**src/rtl/confused_pkg.sv**
```systemverilog
// Shared definitions for the divide/modulo controller: data width, request
// op encodings, controller state encoding and the divide-by-zero result rule.
package confused_pkg;

   localparam int DATA_W = 16;

   typedef enum logic {
      OP_DIV = 1'b0,
      OP_MOD = 1'b1
   } op_e;

   typedef enum logic [1:0] {
      ST_IDLE   = 2'd0,
      ST_LAUNCH = 2'd1,
      ST_WAIT   = 2'd2,
      ST_RESP   = 2'd3
   } state_e;

   // A zero divisor never reaches the divider: a divide saturates to all
   // ones, while a modulo hands the dividend back unchanged.
   function automatic logic [DATA_W-1:0] dbz_result(op_e op, logic [DATA_W-1:0] a);
      return (op == OP_MOD) ? a : '1;
   endfunction

endpackage

```
**src/rtl/div_ctrl_if.sv**
```systemverilog
// Core-side request/response bundle of the divide controller.
// master = the core issuing requests, slave = the controller.
interface div_ctrl_if;
   import confused_pkg::*;

   logic              req_valid;
   logic              req_ready;
   logic              req_op;
   logic [DATA_W-1:0] req_a;
   logic [DATA_W-1:0] req_b;
   logic              resp_valid;
   logic              resp_ready;
   logic [DATA_W-1:0] resp_data;
   logic              resp_dbz;
   logic              resp_err;

   modport master (
      output req_valid, req_op, req_a, req_b, resp_ready,
      input  req_ready, resp_valid, resp_data, resp_dbz, resp_err
   );

   modport slave (
      input  req_valid, req_op, req_a, req_b, resp_ready,
      output req_ready, resp_valid, resp_data, resp_dbz, resp_err
   );

endinterface

```
**src/rtl/div_cache.sv**
```systemverilog
// Single-entry result cache: remembers the last divider operands together
// with both quotient and remainder, so either op on the same operands hits.
module div_cache
   import confused_pkg::*;
(
   input  logic              clk,
   input  logic              reset,
   input  logic              flush,
   input  logic              fill,
   input  logic [DATA_W-1:0] fill_a,
   input  logic [DATA_W-1:0] fill_b,
   input  logic [DATA_W-1:0] fill_quot,
   input  logic [DATA_W-1:0] fill_rem,
   input  logic [DATA_W-1:0] lookup_a,
   input  logic [DATA_W-1:0] lookup_b,
   output logic              hit,
   output logic [DATA_W-1:0] hit_quot,
   output logic [DATA_W-1:0] hit_rem
);

   logic              valid_q, valid_d;
   logic [DATA_W-1:0] a_q, a_d;
   logic [DATA_W-1:0] b_q, b_d;
   logic [DATA_W-1:0] quot_q, quot_d;
   logic [DATA_W-1:0] rem_q, rem_d;

   // Entry update: a flush always beats a fill arriving on the same edge.
   always_comb begin
      valid_d = valid_q;
      a_d     = a_q;
      b_d     = b_q;
      quot_d  = quot_q;
      rem_d   = rem_q;
      if (flush) begin
         valid_d = 1'b0;
      end else if (fill) begin
         valid_d = 1'b1;
         a_d     = fill_a;
         b_d     = fill_b;
         quot_d  = fill_quot;
         rem_d   = fill_rem;
      end
   end

   // Entry storage; reset only needs to drop the valid bit but clears all.
   always_ff @(posedge clk or negedge reset) begin
      if (!reset) begin
         valid_q <= 1'b0;
         a_q     <= '0;
         b_q     <= '0;
         quot_q  <= '0;
         rem_q   <= '0;
      end else begin
         valid_q <= valid_d;
         a_q     <= a_d;
         b_q     <= b_d;
         quot_q  <= quot_d;
         rem_q   <= rem_d;
      end
   end

   // Hit compare against the live request operands.
   always_comb begin
      hit      = valid_q && (lookup_a == a_q) && (lookup_b == b_q);
      hit_quot = quot_q;
      hit_rem  = rem_q;
   end

endmodule

```
**src/rtl/div_ctrl.sv**
```systemverilog
// Divide/modulo controller: accepts core requests, answers zero-divisor and
// cached requests directly, otherwise launches the external divider and
// waits for it with a timeout.
module div_ctrl
   import confused_pkg::*;
#(
   parameter int TIMEOUT = 24
) (
   input  logic              clk,
   input  logic              reset,
   div_ctrl_if.slave         bus,
   output logic              stall,
   output logic              div_start,
   output logic [DATA_W-1:0] div_dividend,
   output logic [DATA_W-1:0] div_divisor,
   input  logic              div_done,
   input  logic [DATA_W-1:0] div_quot,
   input  logic [DATA_W-1:0] div_rem,
   input  logic              flush
);

   localparam logic [4:0] TO_LAST = 5'(TIMEOUT - 1);

   state_e            state_q, state_d;
   op_e               op_q, op_d;
   logic [DATA_W-1:0] a_q, a_d;
   logic [DATA_W-1:0] b_q, b_d;
   logic [4:0]        cnt_q, cnt_d;
   logic              flush_seen_q, flush_seen_d;
   logic [DATA_W-1:0] resp_data_q, resp_data_d;
   logic              resp_dbz_q, resp_dbz_d;
   logic              resp_err_q, resp_err_d;
   logic              fill;
   logic              hit;
   logic [DATA_W-1:0] hit_quot;
   logic [DATA_W-1:0] hit_rem;

   div_cache u_cache (
      .clk       (clk),
      .reset     (reset),
      .flush     (flush),
      .fill      (fill),
      .fill_a    (a_q),
      .fill_b    (b_q),
      .fill_quot (div_quot),
      .fill_rem  (div_rem),
      .lookup_a  (bus.req_a),
      .lookup_b  (bus.req_b),
      .hit       (hit),
      .hit_quot  (hit_quot),
      .hit_rem   (hit_rem)
   );

   // State and datapath registers; reset abandons any operation in flight.
   always_ff @(posedge clk or negedge reset) begin
      if (!reset) begin
         state_q      <= ST_IDLE;
         op_q         <= OP_DIV;
         a_q          <= '0;
         b_q          <= '0;
         cnt_q        <= '0;
         flush_seen_q <= 1'b0;
         resp_data_q  <= '0;
         resp_dbz_q   <= 1'b0;
         resp_err_q   <= 1'b0;
      end else begin
         state_q      <= state_d;
         op_q         <= op_d;
         a_q          <= a_d;
         b_q          <= b_d;
         cnt_q        <= cnt_d;
         flush_seen_q <= flush_seen_d;
         resp_data_q  <= resp_data_d;
         resp_dbz_q   <= resp_dbz_d;
         resp_err_q   <= resp_err_d;
      end
   end

   // Next state: zero divisor and cache hits skip the divider entirely.
   always_comb begin
      state_d = state_q;
      case (state_q)
         ST_IDLE: begin
            if (bus.req_valid) begin
               state_d = ((bus.req_b == '0) || hit) ? ST_RESP : ST_LAUNCH;
            end
         end
         ST_LAUNCH: state_d = ST_WAIT;
         ST_WAIT: begin
            if (div_done || (cnt_q == TO_LAST)) begin
               state_d = ST_RESP;
            end
         end
         ST_RESP: begin
            if (bus.resp_ready) begin
               state_d = ST_IDLE;
            end
         end
         default: state_d = ST_IDLE;
      endcase
   end

   // Datapath: operand capture, wait counter, flush tracking and response
   // fields, which are only written on the way into RESP so they hold there.
   always_comb begin
      op_d         = op_q;
      a_d          = a_q;
      b_d          = b_q;
      cnt_d        = cnt_q;
      flush_seen_d = flush_seen_q;
      resp_data_d  = resp_data_q;
      resp_dbz_d   = resp_dbz_q;
      resp_err_d   = resp_err_q;
      fill         = 1'b0;
      case (state_q)
         ST_IDLE: begin
            if (bus.req_valid) begin
               op_d         = op_e'(bus.req_op);
               a_d          = bus.req_a;
               b_d          = bus.req_b;
               cnt_d        = '0;
               flush_seen_d = 1'b0;
               resp_dbz_d   = 1'b0;
               resp_err_d   = 1'b0;
               if (bus.req_b == '0) begin
                  resp_data_d = dbz_result(op_e'(bus.req_op), bus.req_a);
                  resp_dbz_d  = 1'b1;
               end else if (hit) begin
                  resp_data_d = (op_e'(bus.req_op) == OP_MOD) ? hit_rem : hit_quot;
               end
            end
         end
         ST_LAUNCH: begin
            cnt_d = '0;
            if (flush) begin
               flush_seen_d = 1'b1;
            end
         end
         ST_WAIT: begin
            cnt_d = cnt_q + 5'd1;
            if (flush) begin
               flush_seen_d = 1'b1;
            end
            if (div_done) begin
               resp_data_d = (op_q == OP_MOD) ? div_rem : div_quot;
               resp_dbz_d  = 1'b0;
               resp_err_d  = 1'b0;
               fill        = !flush && !flush_seen_q;
            end else if (cnt_q == TO_LAST) begin
               resp_data_d = '0;
               resp_dbz_d  = 1'b0;
               resp_err_d  = 1'b1;
            end
         end
         default: ;
      endcase
   end

   // Outputs decoded from state plus the registered operands and response.
   always_comb begin
      bus.req_ready  = (state_q == ST_IDLE);
      bus.resp_valid = (state_q == ST_RESP);
      bus.resp_data  = resp_data_q;
      bus.resp_dbz   = resp_dbz_q;
      bus.resp_err   = resp_err_q;
      div_start      = (state_q == ST_LAUNCH);
      div_dividend   = a_q;
      div_divisor    = b_q;
      stall          = (bus.req_valid && (state_q != ST_IDLE)) ||
                       (state_q == ST_LAUNCH) || (state_q == ST_WAIT);
   end

endmodule

```
**src/flat_wrapper.sv**
```systemverilog
// flat-port wrapper written by rule: the top's interface ports become plain ports
module div_ctrl_flat import confused_pkg::*;
#(
   parameter int TIMEOUT = 24
)
  (clk, reset, stall, div_start, div_dividend, div_divisor, div_done, div_quot, div_rem, flush, bus_req_valid, bus_req_op, bus_req_a, bus_req_b, bus_resp_ready, bus_req_ready, bus_resp_valid, bus_resp_data, bus_resp_dbz, bus_resp_err);
  div_ctrl_if bus_i ();
  input  logic clk;
  input  logic reset;
  output logic stall;
  output logic div_start;
  output logic [DATA_W-1:0] div_dividend;
  output logic [DATA_W-1:0] div_divisor;
  input  logic div_done;
  input  logic [DATA_W-1:0] div_quot;
  input  logic [DATA_W-1:0] div_rem;
  input  logic flush;
  input wire logic [$bits(bus_i.req_valid)-1:0] bus_req_valid;
  input wire logic [$bits(bus_i.req_op)-1:0] bus_req_op;
  input wire logic [$bits(bus_i.req_a)-1:0] bus_req_a;
  input wire logic [$bits(bus_i.req_b)-1:0] bus_req_b;
  input wire logic [$bits(bus_i.resp_ready)-1:0] bus_resp_ready;
  output wire logic [$bits(bus_i.req_ready)-1:0] bus_req_ready;
  output wire logic [$bits(bus_i.resp_valid)-1:0] bus_resp_valid;
  output wire logic [$bits(bus_i.resp_data)-1:0] bus_resp_data;
  output wire logic [$bits(bus_i.resp_dbz)-1:0] bus_resp_dbz;
  output wire logic [$bits(bus_i.resp_err)-1:0] bus_resp_err;
  assign bus_i.req_valid = bus_req_valid;
  assign bus_i.req_op = bus_req_op;
  assign bus_i.req_a = bus_req_a;
  assign bus_i.req_b = bus_req_b;
  assign bus_i.resp_ready = bus_resp_ready;
  assign bus_req_ready = bus_i.req_ready;
  assign bus_resp_valid = bus_i.resp_valid;
  assign bus_resp_data = bus_i.resp_data;
  assign bus_resp_dbz = bus_i.resp_dbz;
  assign bus_resp_err = bus_i.resp_err;
  div_ctrl #(.TIMEOUT(TIMEOUT)) u_core (.clk(clk), .reset(reset), .bus(bus_i), .stall(stall), .div_start(div_start), .div_dividend(div_dividend), .div_divisor(div_divisor), .div_done(div_done), .div_quot(div_quot), .div_rem(div_rem), .flush(flush));
endmodule
```
**config.mk**
```make
export PLATFORM = ihp-sg13g2
export DESIGN_NAME = div_ctrl_flat
export DESIGN_NICKNAME = d
export VERILOG_FILES = /design/src/rtl/confused_pkg.sv /design/src/rtl/div_ctrl_if.sv /design/src/rtl/div_cache.sv /design/src/rtl/div_ctrl.sv /design/src/flat_wrapper.sv
export SDC_FILE = /design/constraint.sdc
export NUM_CORES = 1
export LEC_CHECK = 0
export ABC_CLOCK_PERIOD_IN_PS = 3100
export BUFFER_PORTS_ARGS = -buffer_cell sg13g2_buf_1
export CAP_MARGIN = 5
export CORE_ASPECT_RATIO = 1.2
export CORE_MARGIN = 18
export CORE_UTILIZATION = 60
export DETAILED_ROUTE_END_ITERATION = 8
export PLACE_DENSITY = 0.87
export SETUP_SLACK_MARGIN = 0.05
export SLEW_MARGIN = 30
export SYNTH_ARGS = -nofsm -noshare
export SYNTH_HDL_FRONTEND = slang
export SYNTH_HIERARCHICAL = 1
export SYNTH_SLANG_ARGS = --single-unit
```
**constraint.sdc**
```tcl
create_clock -name clk -period 3.1 [get_ports clk]
set_clock_uncertainty 0.15 [all_clocks]
set_input_delay 0.155 -clock clk [delete_from_list [all_inputs] [get_ports clk]]
set_output_delay 0.155 -clock clk [all_outputs]
set_load 0.03 [all_outputs]
```
Word level (Yosys, flattened, before mapping)
Cells that the tools add are included.
{ "classes": {"muxes": 31, "bitwise": 1, "n_addsub": 1, "eq_ne": 12, "reduce_logical": 25} }
{ "op_table": {"columns": ["op", "count"], "rows": [
  ["16-bit two-way mux", 8],
  ["16-bit == test", 2],
  ["16-bit one-hot mux with 2 select lines", 1],
  ["16-bit logical NOT", 1],
  ["5-bit one-hot mux with 3 select lines", 1],
  ["1-bit two-way mux", 12],
  ["3-bit AND reduction", 3],
  ["2-bit two-way mux", 4],
  ["2-bit one-hot mux with 4 select lines", 1],
  ["2-bit nonzero test", 4],
  ["1-bit one-hot mux with 2 select lines", 3],
  ["2-bit AND reduction", 3],
  ["5-bit by 1-bit adder with 5-bit output, second input constant", 1],
  ["5-bit == test, second input constant", 1],
  ["5-bit two-way mux", 1],
  ["2-bit == test, second input constant", 2],
  ["1-bit logical AND", 4],
  ["1-bit logical OR", 4],
  ["2-bit by 1-bit inequality test with 1-bit output, second input constant", 2],
  ["2-bit inequality test, second input constant", 2],
  ["4-bit AND reduction", 1],
  ["3-bit by 1-bit inequality test with 1-bit output, second input constant", 1],
  ["3-bit by 2-bit inequality test with 1-bit output, second input constant", 1],
  ["3-bit nonzero test", 1],
  ["other kinds (5)", 6]
]} }
{ "word_totals": {"out_inout_bits": 54, "register_bits": 124, "in_bits": 71} }

Longest topological paths before layout
Gate-level depths: netlist of the first run.
{ "logic_depth": {"ltp_word": 7, "mapped_depth": 9, "mapped_depth_nobuf": 7} }

Modules after synthesis
Netlist of the first run, hierarchy kept.
{ "modules_own_cells": {"columns": ["mod", "instances", "cells_per_inst", "area_each_um2", "seq_area_each_um2"], "rows": [
  ["div_ctrl", 1, 324, 5923.9, 2890.3],
  ["div_cache", 1, 183, 5131.1, 3184.3]
]} }

Least setup slack after synthesis of the first run
OpenSTA, ideal clock, no wires.
{ "synth_path": {"path_kind": "register to register", "from": "reg u_core.state_q[1]", "to": "reg u_core.u_cache.b_q[11]", "path_buffers": 4, "stages_incl_launch_ff": 9, "setup_time_ns": 0.124, "synth_period_minus_slack_ns": 1.492, "arrival_ns": 1.218, "slack_ns": 1.608, "cell_sequence": "dfrbpq_1 > nand2b_1 > buf_2 > buf_1 > nor4_1 > nor2b_1 > buf_8 > buf_8 > mux2_2"} }
{ "synth_between": {"elab_chain_len": 3} }
{ "synth_lines": {"columns": ["element", "line_no", "source"], "rows": [
  ["start, declared", "div_ctrl.sv:24", "state_e state_q, state_d;"],
  ["start signal, assigned", "div_ctrl.sv:67", "state_q <= state_d;"],
  ["2-bit == test", "div_ctrl.sv:115", "case (state_q)"],
  ["1-bit two-way mux", "div_ctrl.sv:115", null],
  ["via u_core.fill", "div_ctrl.sv:33", "logic fill;"],
  ["2-bit AND reduction (no line)", null, null],
  ["end signal, assigned", "div_cache.sv:50", "b_q <= '0;"],
  ["end signal, assigned", "div_cache.sv:56", "b_q <= b_d;"],
  ["end, declared", "div_cache.sv:23", "logic [DATA_W-1:0] b_q, b_d;"]
]} }
The timed path passes the listed nets, and every way through them passes these cells.
A chain may end at the register's enable or synchronous reset.

Worst setup path after layout of the first run
{ "layout_path": {"from": "reg u_core.state_q[1]", "to": "reg u_core.resp_data_q[7] (netlist: u_core/bus.resp_data[7])"} }
{ "layout_between": {"elab_chain_len": 3} }
{ "layout_lines": {"columns": ["element", "line_no", "source"], "rows": [
  ["2-bit == test / 2-bit logical NOT (equally long branches)", "div_ctrl.sv:115", null],
  ["3-bit by 2-bit inequality test with 1-bit output (no line), or another cell as far along", null, null],
  ["4-bit AND reduction (no line)", null, null],
  ["end signal, assigned", "div_ctrl.sv:73", "resp_data_q <= resp_data_d;"],
  ["end, declared", "div_ctrl.sv:30", "logic [DATA_W-1:0] resp_data_q, resp_data_d;"]
]} }
Several ways; a longest one is shown, not always the timed one.

==> out/qor.txt, run 1 <==
Status -> complete, but fails checks
Failing checks -> fanout limit
Mux cell area share after synthesis -> 0.212
Final ANT Viol Nets -> 0
Most common cell after layout, fill and taps aside -> buf_1
Gr ovfl total -> 0
Seq/Total Area, Yosys -> 0.549
Avg Cell Area, Syn -> 21.8 sq um
Cell area after synthesis -> 0.0111 sq mm
Num CTS Buffers -> 49
Fmax -> 498 MHz
FF-to-FF Start -> u_core/state_q[1]$_DFFE_PN0P_
Num ports -> 125
All-Layer GR Usage -> 0.119
Rel. slew slack -> 0.818
Hold bufs inserted after CTS -> 71
Area Growth Syn to Fin -> 32.2%
Iter 0 DRT Violations -> 477
Via/cell ratio -> 6.62
Post-synthesis simple-gate area fraction -> 0.0962
Final weighted congestion in routability-driven placement -> 0.526
Area share of the largest cell type after synthesis -> 0.549
Largest family of logic cells by synthesized area -> multiplexers
Global-route wire length before repair -> 39400 microns
Ys Warns -> 5
Syn nets -> 578
RSZ-0062 raised after global routing -> false
Setup CP Type -> reg2reg
DIE AREA -> 0.0295 sq mm
Endpoints failing hold -> 0
Reg2Reg Setup Slack -> 1.09 ns
CTS root buf -> buf_8
Crit path buffers/inverters -> 2
Worst r2r path cells -> 7
RR Endpoint -> u_core/bus.resp_data[7]$_DFFE_PN0P_
NumNets Final -> 851
Chip width -> 160 microns
Worst min-delay path startpoint -> u_core/u_cache/hit_rem[11]$_DFFE_PN0P_
Share of layout cells above drive strength 1 -> 0.0716
Post-route setup TNS -> 0 ns
Clock slew at reported path FFs -> 0.02 ns
Critical path arrival -> 2.10 ns
Final Slew Violations -> 0
Well tap count -> 0
Post-layout minimum cycle time -> 2.01 ns
Compound-cell area share of the yosys netlist -> 0.0581
Hold Path Class -> reg2reg
CP max stage delay -> 0.39 ns
Post-synthesis instance total -> 507
Final HPWL DP -> 17400 microns
Largest net degree at the start of global routing -> 17
Worst-Skew Late Latency -> 0.37 ns
Post-CTS Setup Inserts -> 0
Peak supply drop -> 0.0134 V
Cell taking the most area after synthesis -> dfrbpq_1
Layout fillers -> 585
Largest cells by area after synthesis -> dfrbpq_1 55%, mux2_1 21%, xor2_1 4.1%
Inserted Diodes -> 0
Req. time, crit path -> 3.19 ns
Clock sinks -> 124
Core area -> 0.0182 sq mm
Most used cell, CP -> buf_1
Vias in the first global route -> 5252
Worst Hold Path EP -> u_core/u_cache/hit_rem[11]$_DFFE_PN0P_
CTS tree -> done
Max clock buf depth -> 3
PostCTS Resize Cnt -> 0
Wire length on Metal2 -> 14000 microns
FF+latch count, synth -> 124
Routed Metal3 length -> 10000 microns
XOR/XNOR share of the synthesized area -> 0.0420
Hold slack -> 0.166 ns
Vias post-DR -> 5176
Drt pass-1 iters -> 6
Max-fanout violation count -> 1
Slowest cell on crit path -> a221oi_1
Average wire per standard cell -> 33.1 microns
IO Port Bufs -> 124
Crit end category -> register
Commonest non-fill, non-tap cells in the layout -> 178 x buf_1, 128 x mux2_1, 124 x dfrbpq_1
Die height -> 185 microns
WL Metal4 -> 1800 microns
Crit Path Max Fanout -> 8
Critical Path Source Type -> register
Rows -> 39
Initial antenna violation count -> 0
Cell-by-cell trace of the critical path -> buf_1, nor2b_1, and2_1, a221oi_1, or2_1, buf_1, mux2_1
H-tree depth -> 5
Finish-stage setup viols -> 0
Final period util -> 0.648
Starting Density -> 0.608
Family with the most delay on the worst path -> simple AND/OR/NAND/NOR gates
P per Cell Area -> 508 mW/mm^2
DRT Wirelength -> 25900 microns
WHS Path Cells -> 1
Max Cap Viol -> 0
DRC Markers -> 0
Leakage power -> 375 nW
Worst-margin pin slew -> 0.456 ns
Synth cell types -> 28
flip-flops by register name (all words and copies together) (netlist names):
name	count
u_core/u_cache/b_q	16
u_core/u_cache/valid_q	1
u_core/bus.resp_dbz	1
u_core/div_dividend	16
u_core/flush_seen_q	1
u_core/op_q	1
u_core/bus.resp_data	16
u_core/u_cache/a_q	16
u_core/u_cache/hit_quot	16
u_core/state_q	2
u_core/bus.resp_err	1
u_core/u_cache/hit_rem	16
u_core/cnt_q	5
u_core/div_divisor	16
metrics by stage:
step	instance area [sq um]	power, W	util	worst slack, ns	std cells
after CTS	14600	0.00738	0.804	1.13	782
after detailed placement	11900	0.00515	0.656	1.17	658
after floorplan	11100	0.00468	-	1.61	507
final	14600	0.00743	0.804	1.09	782
after global placement	11900	0.00507	0.656	1.22	658
after global routing	14600	0.00771	0.804	0.971	782
layer usage:
layer | track usage | vias up | share of wire
Metal1 | - | 2438 | -
Metal2 | 0.332 | 2491 | 0.54
Metal3 | 0.158 | 245 | 0.39
Metal4 | 0.0122 | 2 | 0.069
Metal5 | 0 | - | 0.00012
cell families after synthesis:
logic type | after synthesis
xor+xnor | 32
mux | 129
flops | 124
compound gates | 69
simple gates | 119
buf+inv | 34
cells in the mapped netlist:
library cell  count
nor2_2            2
o21ai_1          42
nor3_1            5
a221oi_1          1
buf_2             3
xor2_1           31
nand3_1           4
and4_1            1
nand2_1          25
buf_8             9
mux2_2            1
nor3_2            1
buf_1            16
a21o_1            1
nand4_1           2
and2_1            3
mux2_1          128
nand2b_1         33
nor4_1           12
or2_1            18
a21oi_1          21
a22oi_1           4
xnor2_1           1
inv_1             4
nor2b_1           6
nor2_1            7
dfrbpq_1        124
buf_16            2
layout make-up:
type | instances | area [sq um] | share of cell area
Sequential cell | 124 | 6070 | 0.416
Multi-Input combinational cell | 349 | 4510 | 0.309
Timing Repair Buffer | 252 | 2480 | 0.170
Clock buffer | 49 | 1500 | 0.103
Clock inverter | 4 | 21.8 | 0.00149
Inverter | 4 | 21.8 | 0.00149
where the power goes:
part / total, W / switching, W / internal [W]
clock network: 0.00215 / 0.000620 / 0.00153
logic: 0.00179 / 0.000936 / 0.000851
registers: 0.00349 / 0.000336 / 0.00315
how the worst max path moves through the flow:
stage	startpoint	slack, ns	endpoint	cells past startpoint
detailed placement	u_core/state_q[1]$_DFFE_PN0P_	1.17	u_core/bus.resp_data[13]$_DFFE_PN0P_	7
floorplan	u_core/state_q[1]$_DFFE_PN0P_	1.61	u_core/u_cache/b_q[11]$_DFFE_PN0P_	8
global route	u_core/state_q[0]$_DFFE_PN0P_	0.97	u_core/u_cache/b_q[1]$_DFFE_PN0P_	6
finish	u_core/state_q[1]$_DFFE_PN0P_	1.09	u_core/bus.resp_data[7]$_DFFE_PN0P_	7
CTS	bus_req_b[2]	1.13	u_core/state_q[1]$_DFFE_PN0P_	8
global placement	u_core/state_q[1]$_DFFE_PN0P_	1.22	u_core/bus.resp_data[11]$_DFFE_PN0P_	7
Note: power is estimated with default switching activity, not from simulation.
==> run 2: changes to the inputs <==
- ABC_CLOCK_PERIOD_IN_PS: 3100 -> 1900
- CORE_UTILIZATION: 60 -> 56
- PLACE_DENSITY: 0.87 -> 0.82
- clock period: 3.1 -> 1.9 ns (I/O delays scaled with it)
==> out/qor.txt, run 2 (synthesized netlist as in run 1, its figures left out) <==
P_sw -> 0.00300 W (was 0.00189 W)
Final HPWL DP -> 17500 microns (was 17400 microns)
Sw Ratio -> 0.249 (was 0.255)
Final Core Density -> 0.761 (was 0.804)
Vias post-DR -> 5055 (was 5176)
Final period util -> 0.950 (was 0.648)
Fin area -> 0.0147 sq mm (was 0.0146 sq mm)
Max clock buf depth -> 3 (unchanged)
Via/cell ratio -> 6.41 (was 6.62)
CP max stage delay -> 0.24 ns (was 0.39 ns)
P per Cell Area -> 819 mW/mm^2 (was 508 mW/mm^2)
Worst Hold Path EP -> u_core/op_q$_DFFE_PN0P_ (was u_core/u_cache/hit_rem[11]$_DFFE_PN0P_)
Worst-Skew Late Latency -> 0.37 ns (about the same)
Core area -> 0.0193 sq mm (was 0.0182 sq mm)
Cell-by-cell trace of the critical path -> nand2b_1, nor4_1, nor2b_1, buf_2, buf_1, mux2_2 (was buf_1, nor2b_1, and2_1, a221oi_1, or2_1, buf_1, mux2_1)
Family with the most delay on the worst path -> simple AND/OR/NAND/NOR gates (unchanged)
Initial antenna violation count -> 0 (unchanged)
Endpoints failing hold -> 0 (unchanged)
All-Layer GR Usage -> 0.108 (was 0.119)
DRC Markers -> 0 (unchanged)
Worst r2r path cells -> 6 (was 7)
DIE AREA -> 0.0312 sq mm (was 0.0295 sq mm)
Layout fillers -> 690 (was 585)
RSZ-0062 raised after global routing -> true (was false)
Flop pwr share -> 0.471 (was 0.470)
Post-route setup TNS -> 0 ns (unchanged)
Worst min-delay path startpoint -> bus_req_op (was u_core/u_cache/hit_rem[11]$_DFFE_PN0P_)
FF-to-FF Start -> u_core/state_q[0]$_DFFE_PN0P_ (was u_core/state_q[1]$_DFFE_PN0P_)
Setup CP Type -> reg2reg (unchanged)
Post-layout minimum cycle time -> 1.80 ns (was 2.01 ns)
Fmax -> 554 MHz (was 498 MHz)
NumNets Final -> 858 (was 851)
Clock sinks -> 124 (unchanged)
Inserted Diodes -> 0 (unchanged)
Max-fanout violation count -> 1 (unchanged)
Failing checks -> fanout limit (unchanged)
H-tree depth -> 5 (unchanged)
Starting Density -> 0.573 (was 0.608)
Critical path arrival -> 1.90 ns (was 2.10 ns)
Chip width -> 164 microns (was 160 microns)
Iter 0 DRT Violations -> 346 (was 477)
Clock slew at reported path FFs -> 0.02 ns (about the same)
Num CTS Buffers -> 49 (unchanged)
Slowest cell on crit path -> buf_1 (was a221oi_1)
Drt pass-1 iters -> 4 (was 6)
Req. time, crit path -> 2.00 ns (was 3.19 ns)
Pre-CTS setup slack -> 0.0307 ns (was 1.17 ns)
Multi-input gate area in the final layout -> 0.00453 sq mm (was 0.00451 sq mm)
Crit path buffers/inverters -> 2 (unchanged)
Final ANT Viol Nets -> 0 (unchanged)
Commonest non-fill, non-tap cells in the layout -> 179 x buf_1, 128 x mux2_1, 124 x dfrbpq_1 (was 178 x buf_1, 128 x mux2_1, 124 x dfrbpq_1)
Num ports -> 125 (unchanged)
Leakage power -> 439 nW (was 375 nW)
Finish-stage setup viols -> 0 (unchanged)
Rows -> 40 (was 39)
Seq. cell area -> 0.00607 sq mm (unchanged)
Die height -> 190 microns (was 185 microns)
IO Port Bufs -> 124 (unchanged)
Post-DP Area -> 0.0120 sq mm (was 0.0119 sq mm)
Final Slew Violations -> 0 (unchanged)
Most common cell after layout, fill and taps aside -> buf_1 (unchanged)
CTS root buf -> buf_8 (unchanged)
Comb pwr share -> 0.238 (was 0.241)
Area Growth Syn to Fin -> 32.9% (was 32.2%)
Post-CTS Setup Inserts -> 0 (unchanged)
Reg2Reg Setup Slack -> 0.1 ns (was 1.09 ns)
RR Endpoint -> u_core/u_cache/b_q[11]$_DFFE_PN0P_ (was u_core/bus.resp_data[7]$_DFFE_PN0P_)
WHS Path Cells -> 3 (was 1)
Status -> complete, but fails checks (unchanged)
Clock share of power -> 0.292 (was 0.289)
Peak supply drop -> 0.0121 V (was 0.0134 V)
Gr ovfl total -> 0 (unchanged)
Worst-margin pin slew -> 0.332 ns (was 0.456 ns)
DRT Wirelength -> 24600 microns (was 25900 microns)
Hold Path Class -> in2reg (was reg2reg)
Max Cap Viol -> 0 (unchanged)
Largest net degree at the start of global routing -> 17 (unchanged)
Share of layout cells above drive strength 1 -> 0.0824 (was 0.0716)
Vias in the first global route -> 5247 (was 5252)
Rel. slew slack -> 0.868 (was 0.818)
Final weighted congestion in routability-driven placement -> 0.513 (was 0.526)
Crit Path Max Fanout -> 8 (unchanged)
Global-route wire length before repair -> 37700 microns (was 39400 microns)
Critical Path Source Type -> register (unchanged)
Well tap count -> 0 (unchanged)
Crit end category -> register (unchanged)
Int Power -> 0.00903 W (was 0.00554 W)
Post-route setup slack -> 0.0957 ns (was 1.09 ns)
Average wire per standard cell -> 31.2 microns (was 33.1 microns)
CTS tree -> done (unchanged)
run 2: final cells by class:
class | count | share of cell area
clock buffers | 49 | 0.102
repair buffers | 259 | 0.172
inverters | 4 | 0.00148
multi-input cells | 349 | 0.309
flip-flops and latches | 124 | 0.414
clock inverters | 4 | 0.00148
run 2: repair_timing:
item / CTS / global route
hold endpoints to repair: 87 / 0
gates resized for setup: 0 / 4
hold buffers: 70 / 0
setup endpoints to repair: 0 / 17
run 2: metal layers:
layer   track usage  up-vias  wire, microns  share of wire
Metal2        0.286     2391          13000           0.53
Metal1            -     2444              -              -
Metal4      0.00431        0           1430          0.058
Metal5            0        -              0              0
Metal3        0.156      220          10200           0.41
run 2: worst max-delay path by stage:
stage | from | end | slack, ns | cells after the start
CTS | u_core/u_cache/b_q[5]$_DFFE_PN0P_ | u_core/bus.resp_data[1]$_DFFE_PN0P_ | 0.06 | 8
global route | bus_req_b[1] | u_core/bus.resp_data[4]$_DFFE_PN0P_ | 0.04 | 9
detailed placement | bus_req_b[5] | u_core/bus.resp_data[1]$_DFFE_PN0P_ | 0.03 | 9
finish | u_core/state_q[0]$_DFFE_PN0P_ | u_core/u_cache/b_q[11]$_DFFE_PN0P_ | 0.1 | 6
global placement | bus_req_b[5] | u_core/bus.resp_data[10]$_DFFE_PN0P_ | 0.08 | 9
floorplan | u_core/state_q[1]$_DFFE_PN0P_ | u_core/u_cache/b_q[11]$_DFFE_PN0P_ | 0.41 | 8
run 2: per-stage QoR:
| stage | std cells | power (W) | hold slack, ns |
|---|---|---|---|
| after global routing | 789 | 0.0125 | 0.0392 |
| after CTS | 789 | 0.0120 | 0.0252 |
| after detailed placement | 666 | 0.00841 | 0.110 |
| after global placement | 666 | 0.00829 | 0.115 |
| final | 789 | 0.0120 | 0.0416 |
| after floorplan | 507 | 0.00763 | 0.000853 |
run 2: worst register-to-register path, stage by stage (launching register included):
cell	delay [ns]
dfrbpq_1	0.23
nand2b_1	0.20
nor4_1	0.19
nor2b_1	0.23
buf_2	0.20
buf_1	0.24
mux2_2	0.24
run 2: power by group through the flow:
stage                     Sequential, W  Combinational [W]  Clock, W
after CTS                       0.00567            0.00284   0.00350
after floorplan                 0.00596            0.00168         0
after global routing            0.00577            0.00308   0.00365
after detailed placement        0.00568            0.00273         0
final                           0.00566            0.00286   0.00351
after global placement          0.00562            0.00267         0
==> run 3: changes to the inputs <==
- SYNTH_HIERARCHICAL: 1 -> unset
==> out/qor.txt, run 3 <==
Status -> complete, but fails checks (unchanged)
Failing checks -> fanout limit (unchanged)
Setup CP Type -> in2reg (was reg2reg)
Vias post-DR -> 5097 (was 5055)
Clock sinks -> 124 (unchanged)
Starting Density -> 0.575 (was 0.573)
Post-synthesis instance total -> 504 (was 507)
Multi-input gate area in the final layout -> 0.00462 sq mm (was 0.00453 sq mm)
XOR/XNOR share of the synthesized area -> 0.0389 (was 0.0420)
Synth top cells by count -> 144 x mux2_1, 124 x dfrbpq_1, 28 x nand2_1, 28 x o21ai_1, 27 x xnor2_1 (was 128 x mux2_1, 124 x dfrbpq_1, 42 x o21ai_1)
CTS tree -> done (unchanged)
CTS root buf -> buf_8 (unchanged)
Crit end category -> register (unchanged)
Inserted Diodes -> 0 (unchanged)
Finish-stage setup viols -> 0 (unchanged)
Chip width -> 165 microns (was 164 microns)
Largest cells by area after synthesis -> dfrbpq_1 54%, mux2_1 23%, xnor2_1 3.5% (was dfrbpq_1 55%, mux2_1 21%, xor2_1 4.1%)
Gr ovfl total -> 0 (unchanged)
Slowest cell on crit path -> dlygate4sd3_1 (was buf_1)
Synth cell types -> 32 (was 28)
DRT Wirelength -> 26100 microns (was 24600 microns)
Mux cell area share after synthesis -> 0.235 (was 0.212)
Via/cell ratio -> 6.52 (was 6.41)
Worst-Skew Late Latency -> 0.37 ns (about the same)
Avg Cell Area, Syn -> 22.2 sq um (was 21.8 sq um)
Rows -> 40 (unchanged)
All-Layer GR Usage -> 0.114 (was 0.108)
Most common cell after layout, fill and taps aside -> buf_1 (unchanged)
IO Port Bufs -> 124 (unchanged)
Sw Ratio -> 0.254 (was 0.249)
Max clock buf depth -> 3 (unchanged)
Seq/Total Area, Yosys -> 0.543 (was 0.549)
Clock slew at reported path FFs -> 0.02 ns (about the same)
Crit Path Max Fanout -> 8 (unchanged)
Final weighted congestion in routability-driven placement -> 0.530 (was 0.513)
P per Cell Area -> 841 mW/mm^2 (was 819 mW/mm^2)
DIE AREA -> 0.0315 sq mm (was 0.0312 sq mm)
Largest net degree at the start of global routing -> 17 (unchanged)
Worst-margin pin slew -> 0.265 ns (was 0.332 ns)
Compound-cell area share of the yosys netlist -> 0.0308 (was 0.0581)
Post-route setup slack -> 0.136 ns (was 0.0957 ns)
Vias in the first global route -> 5352 (was 5247)
Largest family of logic cells by synthesized area -> multiplexers (unchanged)
Fmax -> 567 MHz (was 554 MHz)
Syn nets -> 575 (was 578)
CP max stage delay -> 0.37 ns (was 0.24 ns)
Final Slew Violations -> 0 (unchanged)
Global-route wire length before repair -> 39800 microns (was 37700 microns)
Well tap count -> 0 (unchanged)
Iter 0 DRT Violations -> 485 (was 346)
Average wire per standard cell -> 33.4 microns (was 31.2 microns)
Int Power -> 0.00932 W (was 0.00903 W)
Ys flop type -> dfrbpq_1 (unchanged)
Crit path buffers/inverters -> 4 (was 2)
Pre-CTS setup slack -> 0.144 ns (was 0.0307 ns)
Num CTS Buffers -> 49 (unchanged)
Endpoints failing hold -> 0 (unchanged)
Cell area after synthesis -> 0.0112 sq mm (was 0.0111 sq mm)
Share of layout cells above drive strength 1 -> 0.0882 (was 0.0824)
Final period util -> 0.929 (was 0.950)
DRC Markers -> 0 (unchanged)
PostCTS Resize Cnt -> 0 (unchanged)
Die height -> 191 microns (was 190 microns)
Post-DP Area -> 0.0121 sq mm (was 0.0120 sq mm)
Post-synthesis simple-gate area fraction -> 0.108 (was 0.0962)
Ys Warns -> 1 (was 5)
P_sw -> 0.00317 W (was 0.00300 W)
FF+latch count, synth -> 124 (unchanged)
Drt pass-1 iters -> 5 (was 4)
Flop pwr share -> 0.463 (was 0.471)
Cell-by-cell trace of the critical path -> dlygate4sd3_1, buf_1, nor4_2, nand4_1, buf_4, buf_1, mux2_1, nor2b_1, o21ai_1, mux2_1 (was nand2b_1, nor4_1, nor2b_1, buf_2, buf_1, mux2_2)
Peak supply drop -> 0.00645 V (was 0.0121 V)
Max-fanout violation count -> 1 (unchanged)
Family with the most delay on the worst path -> buffers and inverters (was simple AND/OR/NAND/NOR gates)
Fin area -> 0.0148 sq mm (was 0.0147 sq mm)
Comb pwr share -> 0.256 (was 0.238)
Commonest non-fill, non-tap cells in the layout -> 176 x buf_1, 144 x mux2_1, 124 x dfrbpq_1 (was 179 x buf_1, 128 x mux2_1, 124 x dfrbpq_1)
Area Growth Syn to Fin -> 32.7% (was 32.9%)
Layout fillers -> 692 (was 690)
NumNets Final -> 851 (was 858)
Initial antenna violation count -> 0 (unchanged)
Leakage power -> 437 nW (was 439 nW)
Clock share of power -> 0.281 (was 0.292)
Rel. slew slack -> 0.894 (was 0.868)
Num ports -> 125 (unchanged)
Req. time, crit path -> 1.99 ns (was 2.00 ns)
Critical Path Source Type -> input port (was register)
Critical path arrival -> 1.86 ns (was 1.90 ns)
Final ANT Viol Nets -> 0 (unchanged)
Final HPWL DP -> 17200 microns (was 17500 microns)
Max Cap Viol -> 0 (unchanged)
Count leader, synth -> mux2_1 (unchanged)
Hold Path Class -> in2reg (unchanged)
Core area -> 0.0195 sq mm (was 0.0193 sq mm)
Post-route setup TNS -> 0 ns (unchanged)
Seq. cell area -> 0.00607 sq mm (unchanged)
H-tree depth -> 5 (unchanged)
Post-layout minimum cycle time -> 1.76 ns (was 1.80 ns)
Area share of the largest cell type after synthesis -> 0.543 (was 0.549)
Cell taking the most area after synthesis -> dfrbpq_1 (unchanged)
RSZ-0062 raised after global routing -> false (was true)
run 3: metrics by stage:
| stage | hold WS [ns] | power [W] | instances | util |
|---|---|---|---|---|
| 2_1_floorplan | 0.0270 | 0.00798 | 504 | - |
| 3_3_place_gp | 0.119 | 0.00868 | 654 | 0.623 |
| 3_5_place_dp | 0.117 | 0.00879 | 654 | 0.623 |
| 4_1_cts | 0.127 | 0.0124 | 780 | 0.762 |
| 5_1_grt | 0.137 | 0.0130 | 782 | 0.763 |
| 6_report | 0.158 | 0.0125 | 782 | 0.763 |
run 3: timing repair:
| item | CTS | global route |
|---|---|---|
| setup buffers | 0 | 2 |
| hold buffers | 73 | 0 |
| hold endpoints to repair | 89 | 0 |
| endpoints found under the setup margin | 0 | 15 |
run 3: worst register-to-register path: stages (launching register included):
cell and delay, ns:
dfrbpq_1 0.19, xnor2_1 0.11, nand4_1 0.19, nor3_2 0.13, nand4_1 0.24, a21oi_2 0.12, buf_1 0.21, mux2_1 0.21
run 3: kinds of logic after synthesis:
logic type      after synthesis
mux                         145
simple gates                128
flops                       124
buf+inv                      40
compound gates               37
xor+xnor                     30
run 3: per-layer routing:
metal | up-vias | GRT usage | wire, microns
Metal4 | 0 | 0.0109 | 1740
Metal2 | 2425 | 0.297 | 13800
Metal1 | 2415 | - | -
Metal3 | 257 | 0.163 | 10500
Metal5 | - | 0 | 0
run 3: path summary, 6_finish.rpt:
path,startpoint,to,slack (ns),depth (start not counted)
worst max register to register,u_core.u_cache.b_q[2]$_DFFE_PN0P_,u_core.bus.resp_data[12]$_DFFE_PN0P_,0.24,7
worst max-delay path,bus_req_b[8],u_core.bus.resp_data[12]$_DFFE_PN0P_,0.14,10
worst min-delay path,div_rem[13],u_core.u_cache.hit_rem[13]$_DFFE_PN0P_,0.16,3
worst min register to register,u_core.bus.resp_data[7]$_DFFE_PN0P_,u_core.bus.resp_data[7]$_DFFE_PN0P_,0.16,1
max in group asynchronous,reset,u_core.div_divisor[13]$_DFFE_PN0P_,0.72,5
min in group asynchronous,reset,u_core.div_dividend[7]$_DFFE_PN0P_,0.27,2
run 3: area by class of cell:
type / instances / share of cell area
clock buffer: 49 / 0.101
multi-input combinational: 340 / 0.311
timing repair buffer: 257 / 0.174
sequential: 124 / 0.409
clock inverter: 4 / 0.00147
inverter: 8 / 0.00330
run 3: power groups by stage:
stage	logic, W	clock network (W)	registers (W)
after global placement	0.00295	0	0.00573
after global routing	0.00345	0.00364	0.00589
final	0.00320	0.00351	0.00578
after detailed placement	0.00300	0	0.00578
after floorplan	0.00191	0	0.00607
after CTS	0.00315	0.00349	0.00577
